File: src/rtl/jam_cost_scheduler_if.sv
// Bundle between the permutation generator / cost memory and the cost scheduler.
// master = scheduler side, slave = generator, memory and result consumer side.
interface jam_cost_scheduler_if #(
  parameter int N      = 8,
  parameter int IDX_W  = 3,
  parameter int COST_W = 7,
  parameter int SUM_W  = 10,
  parameter int CNT_W  = 16
);
  // Handshake: a permutation transfers on any cycle where perm_valid && perm_ready
  // are both high; the source holds perm_in stable while perm_valid && !perm_ready.
  logic                 perm_valid;
  logic [N*IDX_W-1:0]   perm_in;
  logic                 perm_ready;
  logic                 cost_req;
  logic [IDX_W-1:0]     W;
  logic [IDX_W-1:0]     J;
  logic [COST_W-1:0]    Cost;
  logic                 sum_valid;
  logic [SUM_W-1:0]     sum;
  logic [SUM_W-1:0]     min_cost;
  logic [CNT_W-1:0]     match_count;
  logic                 done;

  modport master (
    input  perm_valid, perm_in, Cost,
    output perm_ready, cost_req, W, J, sum_valid, sum, min_cost, match_count, done
  );

  modport slave (
    output perm_valid, perm_in, Cost,
    input  perm_ready, cost_req, W, J, sum_valid, sum, min_cost, match_count, done
  );
endinterface

File: src/rtl/jam_cost_scheduler.sv
// Walks the cost memory for one permutation at a time, accumulates its total cost,
// and tracks the running minimum and how many permutations reached it.
module jam_cost_scheduler #(
  parameter int N        = 8,
  parameter int IDX_W    = 3,
  parameter int COST_W   = 7,
  parameter int SUM_W    = 10,
  parameter int NUM_PERM = 40320,
  parameter int CNT_W    = 16
) (
  input  logic                  clk,
  input  logic                  rst,
  jam_cost_scheduler_if.master  io_bus,
  output logic [2:0]            o_dbg_state
);

  typedef enum logic [2:0] {
    S_IDLE   = 3'd0,
    S_FETCH  = 3'd1,
    S_DRAIN  = 3'd2,
    S_UPDATE = 3'd3,
    S_DONE   = 3'd4
  } state_t;

  state_t               r_state;
  state_t               w_next;

  logic [N*IDX_W-1:0]   r_perm;
  logic [IDX_W-1:0]     r_idx;
  logic [SUM_W-1:0]     r_acc;
  logic [SUM_W-1:0]     r_sum;
  logic [SUM_W-1:0]     r_min;
  logic [CNT_W-1:0]     r_match;
  logic [CNT_W-1:0]     r_cnt;
  logic                 r_cost_req;
  logic [IDX_W-1:0]     r_w;
  logic [IDX_W-1:0]     r_j;
  logic                 r_sum_valid;
  logic                 r_done;

  logic                 w_accept;
  logic                 w_last;
  logic [IDX_W-1:0]     w_idx_nxt;
  logic [IDX_W-1:0]     w_j_nxt;
  logic [SUM_W-1:0]     w_cost_ext;
  logic [CNT_W-1:0]     w_cnt_nxt;
  logic                 w_hit_end;

  assign w_accept   = (r_state == S_IDLE) && io_bus.perm_valid;
  assign w_last     = (r_idx == IDX_W'(N - 1));
  assign w_idx_nxt  = r_idx + 1'b1;
  assign w_j_nxt    = r_perm[w_idx_nxt*IDX_W +: IDX_W];
  assign w_cost_ext = {{(SUM_W - COST_W){1'b0}}, io_bus.Cost};
  assign w_cnt_nxt  = r_cnt + 1'b1;
  assign w_hit_end  = (w_cnt_nxt == CNT_W'(NUM_PERM));

  always_ff @(posedge clk or negedge rst) begin
    if (!rst) r_state <= S_IDLE;
    else      r_state <= w_next;
  end

  always_comb begin
    w_next = r_state;
    case (r_state)
      S_IDLE:   if (w_accept) w_next = S_FETCH;
      S_FETCH:  if (w_last) w_next = S_DRAIN;
      S_DRAIN:  w_next = S_UPDATE;
      S_UPDATE: w_next = w_hit_end ? S_DONE : S_IDLE;
      S_DONE:   w_next = S_DONE;
      default:  w_next = S_IDLE;
    endcase
  end

  // Memory data lags the address by one cycle, so FETCH at idx adds the entry for
  // idx-1 and DRAIN picks up the final entry.
  always_ff @(posedge clk or negedge rst) begin
    if (!rst) begin
      r_perm      <= '0;
      r_idx       <= '0;
      r_acc       <= '0;
      r_sum       <= '0;
      r_min       <= '1;
      r_match     <= '0;
      r_cnt       <= '0;
      r_cost_req  <= 1'b0;
      r_w         <= '0;
      r_j         <= '0;
      r_sum_valid <= 1'b0;
      r_done      <= 1'b0;
    end else begin
      r_sum_valid <= 1'b0;
      case (r_state)
        S_IDLE: begin
          if (w_accept) begin
            r_perm     <= io_bus.perm_in;
            r_acc      <= '0;
            r_idx      <= '0;
            r_w        <= '0;
            r_j        <= io_bus.perm_in[IDX_W-1:0];
            r_cost_req <= 1'b1;
          end
        end
        S_FETCH: begin
          if (r_idx != '0) r_acc <= r_acc + w_cost_ext;
          if (!w_last) begin
            r_idx <= w_idx_nxt;
            r_w   <= w_idx_nxt;
            r_j   <= w_j_nxt;
          end else begin
            r_cost_req <= 1'b0;
          end
        end
        S_DRAIN: begin
          r_acc       <= r_acc + w_cost_ext;
          r_sum       <= r_acc + w_cost_ext;
          r_sum_valid <= 1'b1;
        end
        S_UPDATE: begin
          if (r_sum < r_min) begin
            r_min   <= r_sum;
            r_match <= CNT_W'(1);
          end else if (r_sum == r_min) begin
            r_match <= r_match + 1'b1;
          end
          r_cnt <= w_cnt_nxt;
          if (w_hit_end) r_done <= 1'b1;
        end
        default: ;
      endcase
    end
  end

  assign io_bus.perm_ready  = (r_state == S_IDLE);
  assign io_bus.cost_req    = r_cost_req;
  assign io_bus.W           = r_w;
  assign io_bus.J           = r_j;
  assign io_bus.sum_valid   = r_sum_valid;
  assign io_bus.sum         = r_sum;
  assign io_bus.min_cost    = r_min;
  assign io_bus.match_count = r_match;
  assign io_bus.done        = r_done;
  assign o_dbg_state        = r_state;

endmodule
File: src/flat_wrapper.sv
// flat-port wrapper written by rule: the top's interface ports become plain ports
module jam_cost_scheduler_flat 
#(
  parameter int N        = 8,
  parameter int IDX_W    = 3,
  parameter int COST_W   = 7,
  parameter int SUM_W    = 10,
  parameter int NUM_PERM = 40320,
  parameter int CNT_W    = 16
)
  (clk, rst, o_dbg_state, io_bus_perm_valid, io_bus_perm_in, io_bus_Cost, io_bus_perm_ready, io_bus_cost_req, io_bus_W, io_bus_J, io_bus_sum_valid, io_bus_sum, io_bus_min_cost, io_bus_match_count, io_bus_done);
  jam_cost_scheduler_if #(.N(N), .IDX_W(IDX_W), .COST_W(COST_W), .SUM_W(SUM_W), .CNT_W(CNT_W)) io_bus_i ();
  input  logic clk;
  input  logic rst;
  output logic [2:0] o_dbg_state;
  input wire logic [$bits(io_bus_i.perm_valid)-1:0] io_bus_perm_valid;
  input wire logic [$bits(io_bus_i.perm_in)-1:0] io_bus_perm_in;
  input wire logic [$bits(io_bus_i.Cost)-1:0] io_bus_Cost;
  output wire logic [$bits(io_bus_i.perm_ready)-1:0] io_bus_perm_ready;
  output wire logic [$bits(io_bus_i.cost_req)-1:0] io_bus_cost_req;
  output wire logic [$bits(io_bus_i.W)-1:0] io_bus_W;
  output wire logic [$bits(io_bus_i.J)-1:0] io_bus_J;
  output wire logic [$bits(io_bus_i.sum_valid)-1:0] io_bus_sum_valid;
  output wire logic [$bits(io_bus_i.sum)-1:0] io_bus_sum;
  output wire logic [$bits(io_bus_i.min_cost)-1:0] io_bus_min_cost;
  output wire logic [$bits(io_bus_i.match_count)-1:0] io_bus_match_count;
  output wire logic [$bits(io_bus_i.done)-1:0] io_bus_done;
  assign io_bus_i.perm_valid = io_bus_perm_valid;
  assign io_bus_i.perm_in = io_bus_perm_in;
  assign io_bus_i.Cost = io_bus_Cost;
  assign io_bus_perm_ready = io_bus_i.perm_ready;
  assign io_bus_cost_req = io_bus_i.cost_req;
  assign io_bus_W = io_bus_i.W;
  assign io_bus_J = io_bus_i.J;
  assign io_bus_sum_valid = io_bus_i.sum_valid;
  assign io_bus_sum = io_bus_i.sum;
  assign io_bus_min_cost = io_bus_i.min_cost;
  assign io_bus_match_count = io_bus_i.match_count;
  assign io_bus_done = io_bus_i.done;
  jam_cost_scheduler #(.N(N), .IDX_W(IDX_W), .COST_W(COST_W), .SUM_W(SUM_W), .NUM_PERM(NUM_PERM), .CNT_W(CNT_W)) u_core (.clk(clk), .rst(rst), .io_bus(io_bus_i), .o_dbg_state(o_dbg_state));
endmodule
File: config.mk
export PLATFORM = ihp-sg13g2
export DESIGN_NAME = jam_cost_scheduler_flat
export DESIGN_NICKNAME = d
export VERILOG_FILES = /design/src/rtl/jam_cost_scheduler_if.sv /design/src/rtl/jam_cost_scheduler.sv /design/src/flat_wrapper.sv
export SDC_FILE = /design/constraint.sdc
export NUM_CORES = 1
export LEC_CHECK = 0
export ABC_AREA = 1
export BUFFER_PORTS_ARGS = -buffer_cell sg13g2_buf_2
export CAP_MARGIN = 20
export CORE_ASPECT_RATIO = 0.75
export CORE_MARGIN = 30
export CORE_UTILIZATION = 55
export DETAILED_ROUTE_END_ITERATION = 16
export PLACE_DENSITY = 0.85
export SLEW_MARGIN = 0
export SYNTH_ARGS = -nofsm -noshare
export SYNTH_HDL_FRONTEND = slang
export SYNTH_SLANG_ARGS = --single-unit
File: constraint.sdc
create_clock -name clk -period 1.7 [get_ports clk]
set_input_delay 0 -clock clk [delete_from_list [all_inputs] [get_ports clk]]
set_output_delay 0 -clock clk [all_outputs]
set_load 0.02 [all_outputs]
# Word-level counts from Yosys, hierarchy flattened
# Index checks and enable logic that the tools add are counted.
# word_totals
ff_bits,98
input_bits,34
# op_classes
shifts,1
n_eq_ne,11
mux,19
multipliers,1
add_sub_neg,4
n_reduce_logical,14
n_lt_le_gt_ge,1
# op_table
op,count
"16-bit by 1-bit adder with 16-bit output, second input constant",2
16-bit two-way mux,2
10-bit case mux with 3 select lines,1
24-bit by 6-bit variable part select with 3-bit output,1
3-bit two-way mux,7
10-bit two-way mux,2
"16-bit equality test, second input constant",1
3-bit case mux with 5 select lines,1
3-bit case mux with 2 select lines,2
10-bit by 7-bit adder with 10-bit output,1
10-bit equality test,1
10-bit less-than comparator,1
2-bit AND reduction,5
3-bit AND reduction,3
"3-bit by 2-bit equality test with 1-bit output, second input constant",2
"3-bit equality test, second input constant",2
"2-bit by 1-bit != test with 1-bit output, second input constant",3
3-bit nonzero test,2
"3-bit by 2-bit multiplier with 5-bit output, second input constant",1
2-bit nonzero test,2
"3-bit by 1-bit adder with 3-bit output, second input constant",1
"3-bit by 1-bit equality test with 1-bit output, second input constant",1
3-bit zero test,1
1-bit two-way mux,3
other kinds (3),3

# Logic depth before layout (Yosys ltp)
# Gate-level depths: netlist of run 1.
# depth
word_depth,5
mapped_depth,18

# Least setup slack after synthesis of run 1
# OpenSTA, ideal clock, no wires.
# synth_timing
path_kind,register -> register
startpoint,reg u_core.r_sum[6] (netlist: u_core.io_bus.sum[6])
endpoint,reg u_core.r_match[11] (netlist: u_core.io_bus.match_count[11])
stages_incl_launch_ff,17
required_time_ns,1.573
setup_slack_ns,0.283
setup_time_ns,0.127
period_less_slack_ns,1.417
t_arrival_ns,1.290
path_cell_list,dfrbpq_1 > inv_1 > o21ai_1 > nand2b_1 > nor2_1 > a21oi_2 > nand2_1 > nand2b_1 > nand2b_2 > nand2_2 > nand2_1 > buf_8 > nand2_2 > buf_8 > buf_16 > nand3_1 > o21ai_1
# synth_via
elab_chain_cells,3
# synth_lines
element,line,rtl
from (decl),jam_cost_scheduler.sv:31,logic [SUM_W-1:0] r_sum;
from (signal assigned),jam_cost_scheduler.sv:115,r_sum <= r_acc + w_cost_ext;
10-bit less-than comparator or 10-bit equality test (tied branches),"jam_cost_scheduler.sv:119, jam_cost_scheduler.sv:122",
2-bit nonzero test (no source line),--,
2-bit AND reduction (no source line),--,
to (signal assigned),jam_cost_scheduler.sv:123,r_match <= r_match + 1'b1;
to (decl),jam_cost_scheduler.sv:33,logic [CNT_W-1:0] r_match;
# Several ways; a longest one is shown, not always the timed one.
# A chain may end at the register's enable or synchronous reset.

# Worst setup path after layout of run 1
# layout_timing
startpoint,reg u_core.r_match[0] (netlist: u_core.io_bus.match_count[0])
endpoint,reg u_core.r_match[8] (netlist: u_core.io_bus.match_count[8])
# layout_via
elab_chain_cells,3
# layout_lines
element,line,rtl
16-bit by 1-bit adder with 16-bit output,jam_cost_scheduler.sv:123,
16-bit two-way mux,jam_cost_scheduler.sv:122,end else if (r_sum == r_min) begin
16-bit two-way mux,jam_cost_scheduler.sv:119,if (r_sum < r_min) begin
# No other way between the ends. The select of a mux whose other input is x is not followed.

==> reports/summary.txt, run 1 <==
via count - 4219
crit path max-delay cell type - dfrbpq_1
first-pass GRT wire length - 27.7 mm
CTS H-tree depth - 4
worst path bufs/invs - 9
max-slew violation count - 0
commonest non-fill, non-tap cells in the layout - dfrbpq_1 (96), buf_2 (90), nand2_1 (88)
capture point of the worst reg-to-reg path - u_core.io_bus.match_count[8]$_DFFE_PN0P_
worst hold path class - primary input to register
period utilisation layout - 94.4%
Seq pwr share - 49.4%
Clock Path Buffers - 2
Worst IR Drop VDD - 16.4 mV
Fmax - 623 MHz
RePlAce Congestion - 0.530
synthesized cell area - 0.00881 mm^2
global route overflow - 0
Worst Hold Path EP - u_core.io_bus.cost_req$_DFFE_PN0P_
fraction of layout cells with a size suffix above 1 - 20.0%
clock buffer count from CTS - 17
final hold violation count - 0
max incr delay on CP - 0.24 ns
Routed Antenna Nets - 0
Initial Util - 57.1%
Psw - 2580 uW
Core ar. - 0.0154 mm^2
DR WL Metal4 - 698 um
Die Wd - 206 um
Storage cell area - 0.00475 mm^2
Clock power frac - 23.2%
Synth Warn # - 1
Comb power frac - 27.5%
Worst R2R Setup Slack - 0.1 ns
clock sink total - 97
Multi-input gate area - 0.00348 mm^2
hold_ws - 0.0324 ns
final-report setup violation count - 0
worst path required time - 1.86 ns
max_slew headroom - 87.7%
die area - 0.0350 mm^2
RR Startpoint - u_core.io_bus.match_count[0]$_DFFE_PN0P_
status - complete, but fails checks
root buf cell - buf_8
Synth Instances - 530
Post-layout nets - 731
CTS tree - built
Post-Place Worst Slack - 0.0923 ns
Seq cells post-synth - 97
routed len/inst - 25.4 um
Pint - 6620 uW
Clock Latency Late Sink - 0.29 ns
register area share after synthesis - 53.9%
DRC errors left - 0
final core occ - 71.4%
Post-synth top flop - dfrbpq_1
# IOs - 83
final-layout fill cell count - 668
WL Metal2 - 9.43 mm
Synth cell types - 31
startpoint type of the worst setup path - register
Switching Share - 28.1%
vias per inst - 5.94
WL final - 18.0 mm
failing checks - fanout limit
Port-buffer cells - 82
Well Taps - 0
ANT cells - 0
hold depth - 3
Worst Hold Launch - io_bus_perm_valid
die height - 170 um
CP delay by family, top - buffers and inverters
Metal3 wire length - 7.92 mm
Syn-to-layout area delta - 25.1%
LEAKAGE - 0.365 uW
Max FO, Critical Path - 4
crit path kind - register to register
Post-Syn Nets - 564
Placed Cells - 637
max cap viols - 0
Reg2Reg Depth - 15
floorplan row count - 28
Post-DP HPWL - 13.6 mm
Worst Setup Slack, final - 0.0952 ns
Slew @ Worst Pin - 0.308 ns
max-fanout violation count - 1
Crit path top cell by count - buf_1
most common cell after layout, fill and taps aside - dfrbpq_1
CTS clk-pin slew, worst paths - 0.03 ns
initial antenna violation count - 0
synthesized area per cell - 16.6 um^2
GRT Total Usage - 6.86%
largest net degree at the start of global routing - 17
fin crit period - 1.60 ns
Final Non-Filler Cells - 710
CP Capture Type - register
Iteration-0 DRC Markers - 229
number of global-route vias before repair - 4157
Cell Pwr Density - 834 mW/mm^2
crit path cell chain - nand2_2 > nor2_2 > nand3_1 > buf_1 > buf_1 > buf_1 > buf_1 > buf_1 > buf_1 > buf_1 > buf_1 > buf_1 > xnor2_1 > nand3_1 > o21ai_1
crit path DAT - 1.76 ns
DRT Pass-1 Iters - 5
worst clock skew - 0.00529 ns
==> cell type report <==
| type | count | share of cell area, % |
|---|---|---|
| repair buffers | 161 | 14.2 |
| clock buffers | 17 | 6.80 |
| multi-input cells | 349 | 31.5 |
| flip-flops and latches | 97 | 43.1 |
| inverters | 71 | 3.60 |
| clock inverters | 15 | 0.740 |
==> cells in the mapped netlist (all sizes together) (11+ instances only) <==
cell	n	share of area, %
buf	13	2.1
o21ai	51	5.3
xnor2	19	3.1
mux2	25	5.1
a21oi	23	2.4
nand2b	11	1.4
xor2	11	1.8
a22oi	13	1.6
dfrbpq	97	54
inv	71	4.5
nor2	40	3.5
nand3	32	3.3
nand2	99	8.6
==> how the worst max path moves through the flow <==
stage,cells past startpoint,slack [ns],to,from
2_1_floorplan,16,0.28,u_core.io_bus.match_count[11]$_DFFE_PN0P_,u_core.io_bus.sum[6]$_DFFE_PN0P_
3_3_place_gp,16,0.21,u_core.io_bus.min_cost[4]$_DFFE_PN1P_,u_core.io_bus.sum[3]$_DFFE_PN0P_
3_5_place_dp,13,0.09,u_core.io_bus.min_cost[5]$_DFFE_PN1P_,u_core.io_bus.sum[4]$_DFFE_PN0P_
4_1_cts,13,0.08,u_core.io_bus.min_cost[5]$_DFFE_PN1P_,u_core.io_bus.sum[4]$_DFFE_PN0P_
5_1_grt,15,-0.07,u_core.io_bus.match_count[8]$_DFFE_PN0P_,u_core.io_bus.match_count[5]$_DFFE_PN0P_
6_report,15,0.1,u_core.io_bus.match_count[8]$_DFFE_PN0P_,u_core.io_bus.match_count[0]$_DFFE_PN0P_
==> worst min-delay path, cell delays in order <==
cell,delay (ns)
buf_2,0.06
nand2_1,0.15
o21ai_1,0.07
==> registers in the layout (all words and copies together) (netlist names) <==
register,cells
u_core.io_bus.min_cost,10
u_core.r_acc,10
u_core.r_cnt,16
u_core.r_perm,23
u_core.io_bus.J,3
u_core.io_bus.sum_valid,1
u_core.io_bus.done,1
u_core.o_dbg_state,3
u_core.io_bus.match_count,16
u_core.r_idx,3
u_core.io_bus.sum,10
u_core.io_bus.cost_req,1
==> metal layers <==
metal / GRT usage [%] / share of wire, % / vias up
Metal3: 11.1 / 44 / 144
Metal2: 17.0 / 52 / 1924
Metal4: 0 / 3.9 / 0
Metal5: 0 / 0 / -
Metal1: - / - / 2151
==> stage by stage <==
step / TNS, ns / cell area (um^2) / power, uW
3_5_place_dp: 0 / 9650 / 7000
6_report: 0 / 11000 / 9200
5_1_grt: -0.0800 / 11000 / 9630
4_1_cts: 0 / 10900 / 9190
3_3_place_gp: 0 / 9650 / 6880
2_1_floorplan: 0 / 8810 / 6210
==> power by group through the flow <==
stage	clock network [uW]	registers [uW]	logic [uW]
finish	2130	4540	2530
global route	2230	4600	2790
CTS	2150	4540	2500
detailed placement	0	4560	2440
global placement	0	4530	2350
floorplan	0	4580	1630
==> kinds of logic (layout without fill, tap and decap cells) <==
kind of cell,after synthesis,in the layout,synth area share (%)
AOI/OAI and AO/OA,88,88,9.42
xor gates and xnor gates,30,30,4.94
buffers and inverters,84,264,6.63
DFF,97,97,53.9
muxes,25,25,5.15
and+or+nand+nor,206,206,19.9
==> timing repair <==
item / 4_1_cts / 5_1_grt
hold buffers: 26 / 0
endpoints found under the hold margin: 31 / 0
resized for setup: 0 / 4
endpoints found under the setup margin: 0 / 15
setup buffers: 0 / 16
Power figures use the tool's default switching activity.
==> run 2, diff against run 1 <==
- CORE_ASPECT_RATIO: 0.75 -> unset
- CORE_UTILIZATION: 55 -> 30
- CTS_CLUSTER_SIZE: unset -> 5
- PLACE_DENSITY: 0.85 -> 0.53
==> reports/summary.txt, run 2 (synthesized netlist as in run 1, its figures left out) <==
status - complete, but fails checks
failing checks - fanout limit
ANT cells - 0 (unchanged)
floorplan row count - 45 (+61%)
first-pass GRT wire length - 27.7 mm (+0.13%)
worst clock skew - 0.0265 ns (+0.0212 ns)
Post-DP HPWL - 14.4 mm (+5.3%)
most common cell after layout, fill and taps aside - dfrbpq_1
crit path DAT - 1.67 ns (-0.09 ns)
hold depth - 5 (+2)
routed len/inst - 25.6 um (+0.79%)
root buf cell - buf_8
Biggest register - u_core.r_perm
setup TNS - 0 ns (unchanged)
clock sink total - 97 (unchanged)
fin crit period - 1.48 ns (-0.120 ns)
Port-buffer cells - 82 (unchanged)
RSZ-0062 raised after global routing - no
WL final - 18.0 mm (-0.34%)
fraction of layout cells with a size suffix above 1 - 19.9% (-0.057 points)
CTS clk-pin slew, worst paths - 0.03 ns (about the same)
final hold violation count - 0 (unchanged)
GRT Total Usage - 4.53% (-2.3 points)
worst path required time - 1.88 ns (+0.02 ns)
max cap viols - 0 (unchanged)
vias per inst - 5.59 (-5.9%)
commonest non-fill, non-tap cells in the layout - dfrbpq_1 (95), nand2_1 (88), buf_2 (87)
die area - 0.0535 mm^2 (+53%)
Fmax - 674 MHz (+8.1%)
startpoint type of the worst setup path - register
max-fanout violation count - 1 (unchanged)
CTS tree - built
Die Wd - 231 um (+12%)
final core occ - 37.7% (-34 points)
Clock Latency Late Sink - 0.31 ns (+0.02 ns)
Iteration-0 DRC Markers - 147 (-36%)
Clock Path Buffers - 2 (unchanged)
initial antenna violation count - 0 (unchanged)
Routed Antenna Nets - 0 (unchanged)
LEAKAGE - 1.20 uW (+230%)
global route overflow - 0 (unchanged)
RePlAce Congestion - 0.539 (+1.6%)
Core ar. - 0.0291 mm^2 (+88%)
Max FO, Critical Path - 5 (+1)
Worst IR Drop VDD - 10.1 mV (-39%)
max-slew violation count - 0 (unchanged)
final-layout fill cell count - 1844 (+180%)
Slew @ Worst Pin - 0.370 ns (+0.0617 ns)
worst hold path class - primary input to register
Reg2Reg Depth - 12 (-3)
CTS H-tree depth - 4 (unchanged)
DRC errors left - 0 (unchanged)
CP Capture Type - register
die height - 231 um (+36%)
period utilisation layout - 87.3% (-7.1 points)
Cell Pwr Density - 839 mW/mm^2 (+0.56%)
Multi-input gate area - 0.00348 mm^2 (unchanged)
via count - 3924 (-7.0%)
Well Taps - 0 (unchanged)
hold_ws - 0.0390 ns (+0.00656 ns)
Worst R2R Setup Slack - 0.22 ns (+0.12 ns)
max_slew headroom - 85.3% (-2.5 points)
max reg flops - 23 (unchanged)
number of global-route vias before repair - 4183 (+0.63%)
clock buffer count from CTS - 17 (unchanged)
final-report setup violation count - 0 (unchanged)
# IOs - 83 (unchanged)
largest net degree at the start of global routing - 17 (unchanged)
DRT Pass-1 Iters - 4 (-1)
Syn-to-layout area delta - 24.4%
Post-layout nets - 723 (-1.1%)
crit path kind - register to register
Initial Util - 30.3% (-27 points)
Storage cell area - 0.00476 mm^2 (about the same)
==> run 2: cell types whose count changed in the layout (fill, tap and decap cells not counted), sizes merged <==
cell  change
buf       -8
==> run 2: per-layer routing <==
| layer | GRT usage, % | vias up | wire (um) |
|---|---|---|---|
| Metal2 | 9.97 | 1750 | 8720 |
| Metal5 | 0 | - | 0 |
| Metal4 | 0 | 0 | 205 |
| Metal1 | - | 2130 | - |
| Metal3 | 8.28 | 44 | 9060 |
==> run 2: timing repair <==
action / in CTS / in global routing
hold buffers: 26 / 0
setup buffers: 0 / 3
hold endpoints to repair: 28 / 0
resized for setup: 0 / 6
endpoints found under the setup margin: 0 / 17
==> run 2: stage by stage <==
| stage | setup WS, ns | area (um^2) | total power, uW | std cells |
|---|---|---|---|---|
| after floorplan | 0.283 | 8810 | 6210 | 530 |
| after global placement | 0.202 | 9680 | 6990 | 641 |
| after detailed placement | 0.157 | 9680 | 7030 | 641 |
| after CTS | 0.147 | 10900 | 9280 | 699 |
| after global routing | 0.000490 | 11000 | 9700 | 702 |
| final | 0.215 | 11000 | 9200 | 702 |
==> run 2: worst paths after layout <==
check / start / to
worst max-delay path: u_core.io_bus.match_count[0]$_DFFE_PN0P_ / u_core.io_bus.match_count[15]$_DFFE_PN0P_
worst min-delay path: io_bus_Cost[3] / u_core.io_bus.sum[3]$_DFFE_PN0P_
worst max register to register: u_core.io_bus.match_count[0]$_DFFE_PN0P_ / u_core.io_bus.match_count[15]$_DFFE_PN0P_
worst min register to register: u_core.r_cnt[3]$_DFFE_PN0P_ / u_core.r_cnt[3]$_DFFE_PN0P_
max in group asynchronous: rst / u_core.r_cnt[3]$_DFFE_PN0P_
min in group asynchronous: rst / u_core.o_dbg_state[0]$_DFFE_PN0P_
==> run 2: where the power goes <==
group | total [uW] | switching (uW) | internal (uW)
registers | 4530 | 356 | 4170
clock network | 2160 | 723 | 1440
logic | 2510 | 1490 | 1020
==> run 2: final cells by class <==
type | instances | area share, %
clock inverter | 15 | 0.745
clock buffer | 17 | 6.83
sequential | 97 | 43.4
inverter | 71 | 3.62
multi-input combinational | 349 | 31.7
timing repair buffer | 153 | 13.7
==> run 2: critical path, cell delays in order, from the launching register on <==
cell      delay [ns]
dfrbpq_1        0.22
nand2_2         0.08
nor2_2          0.10
nand3_1         0.16
nor2b_2         0.11
nand3_1         0.13
nor2_2          0.12
nand2_2         0.07
nor2_2          0.08
nand2_2         0.07
xnor2_1         0.08
nand3_1         0.09
o21ai_1         0.05
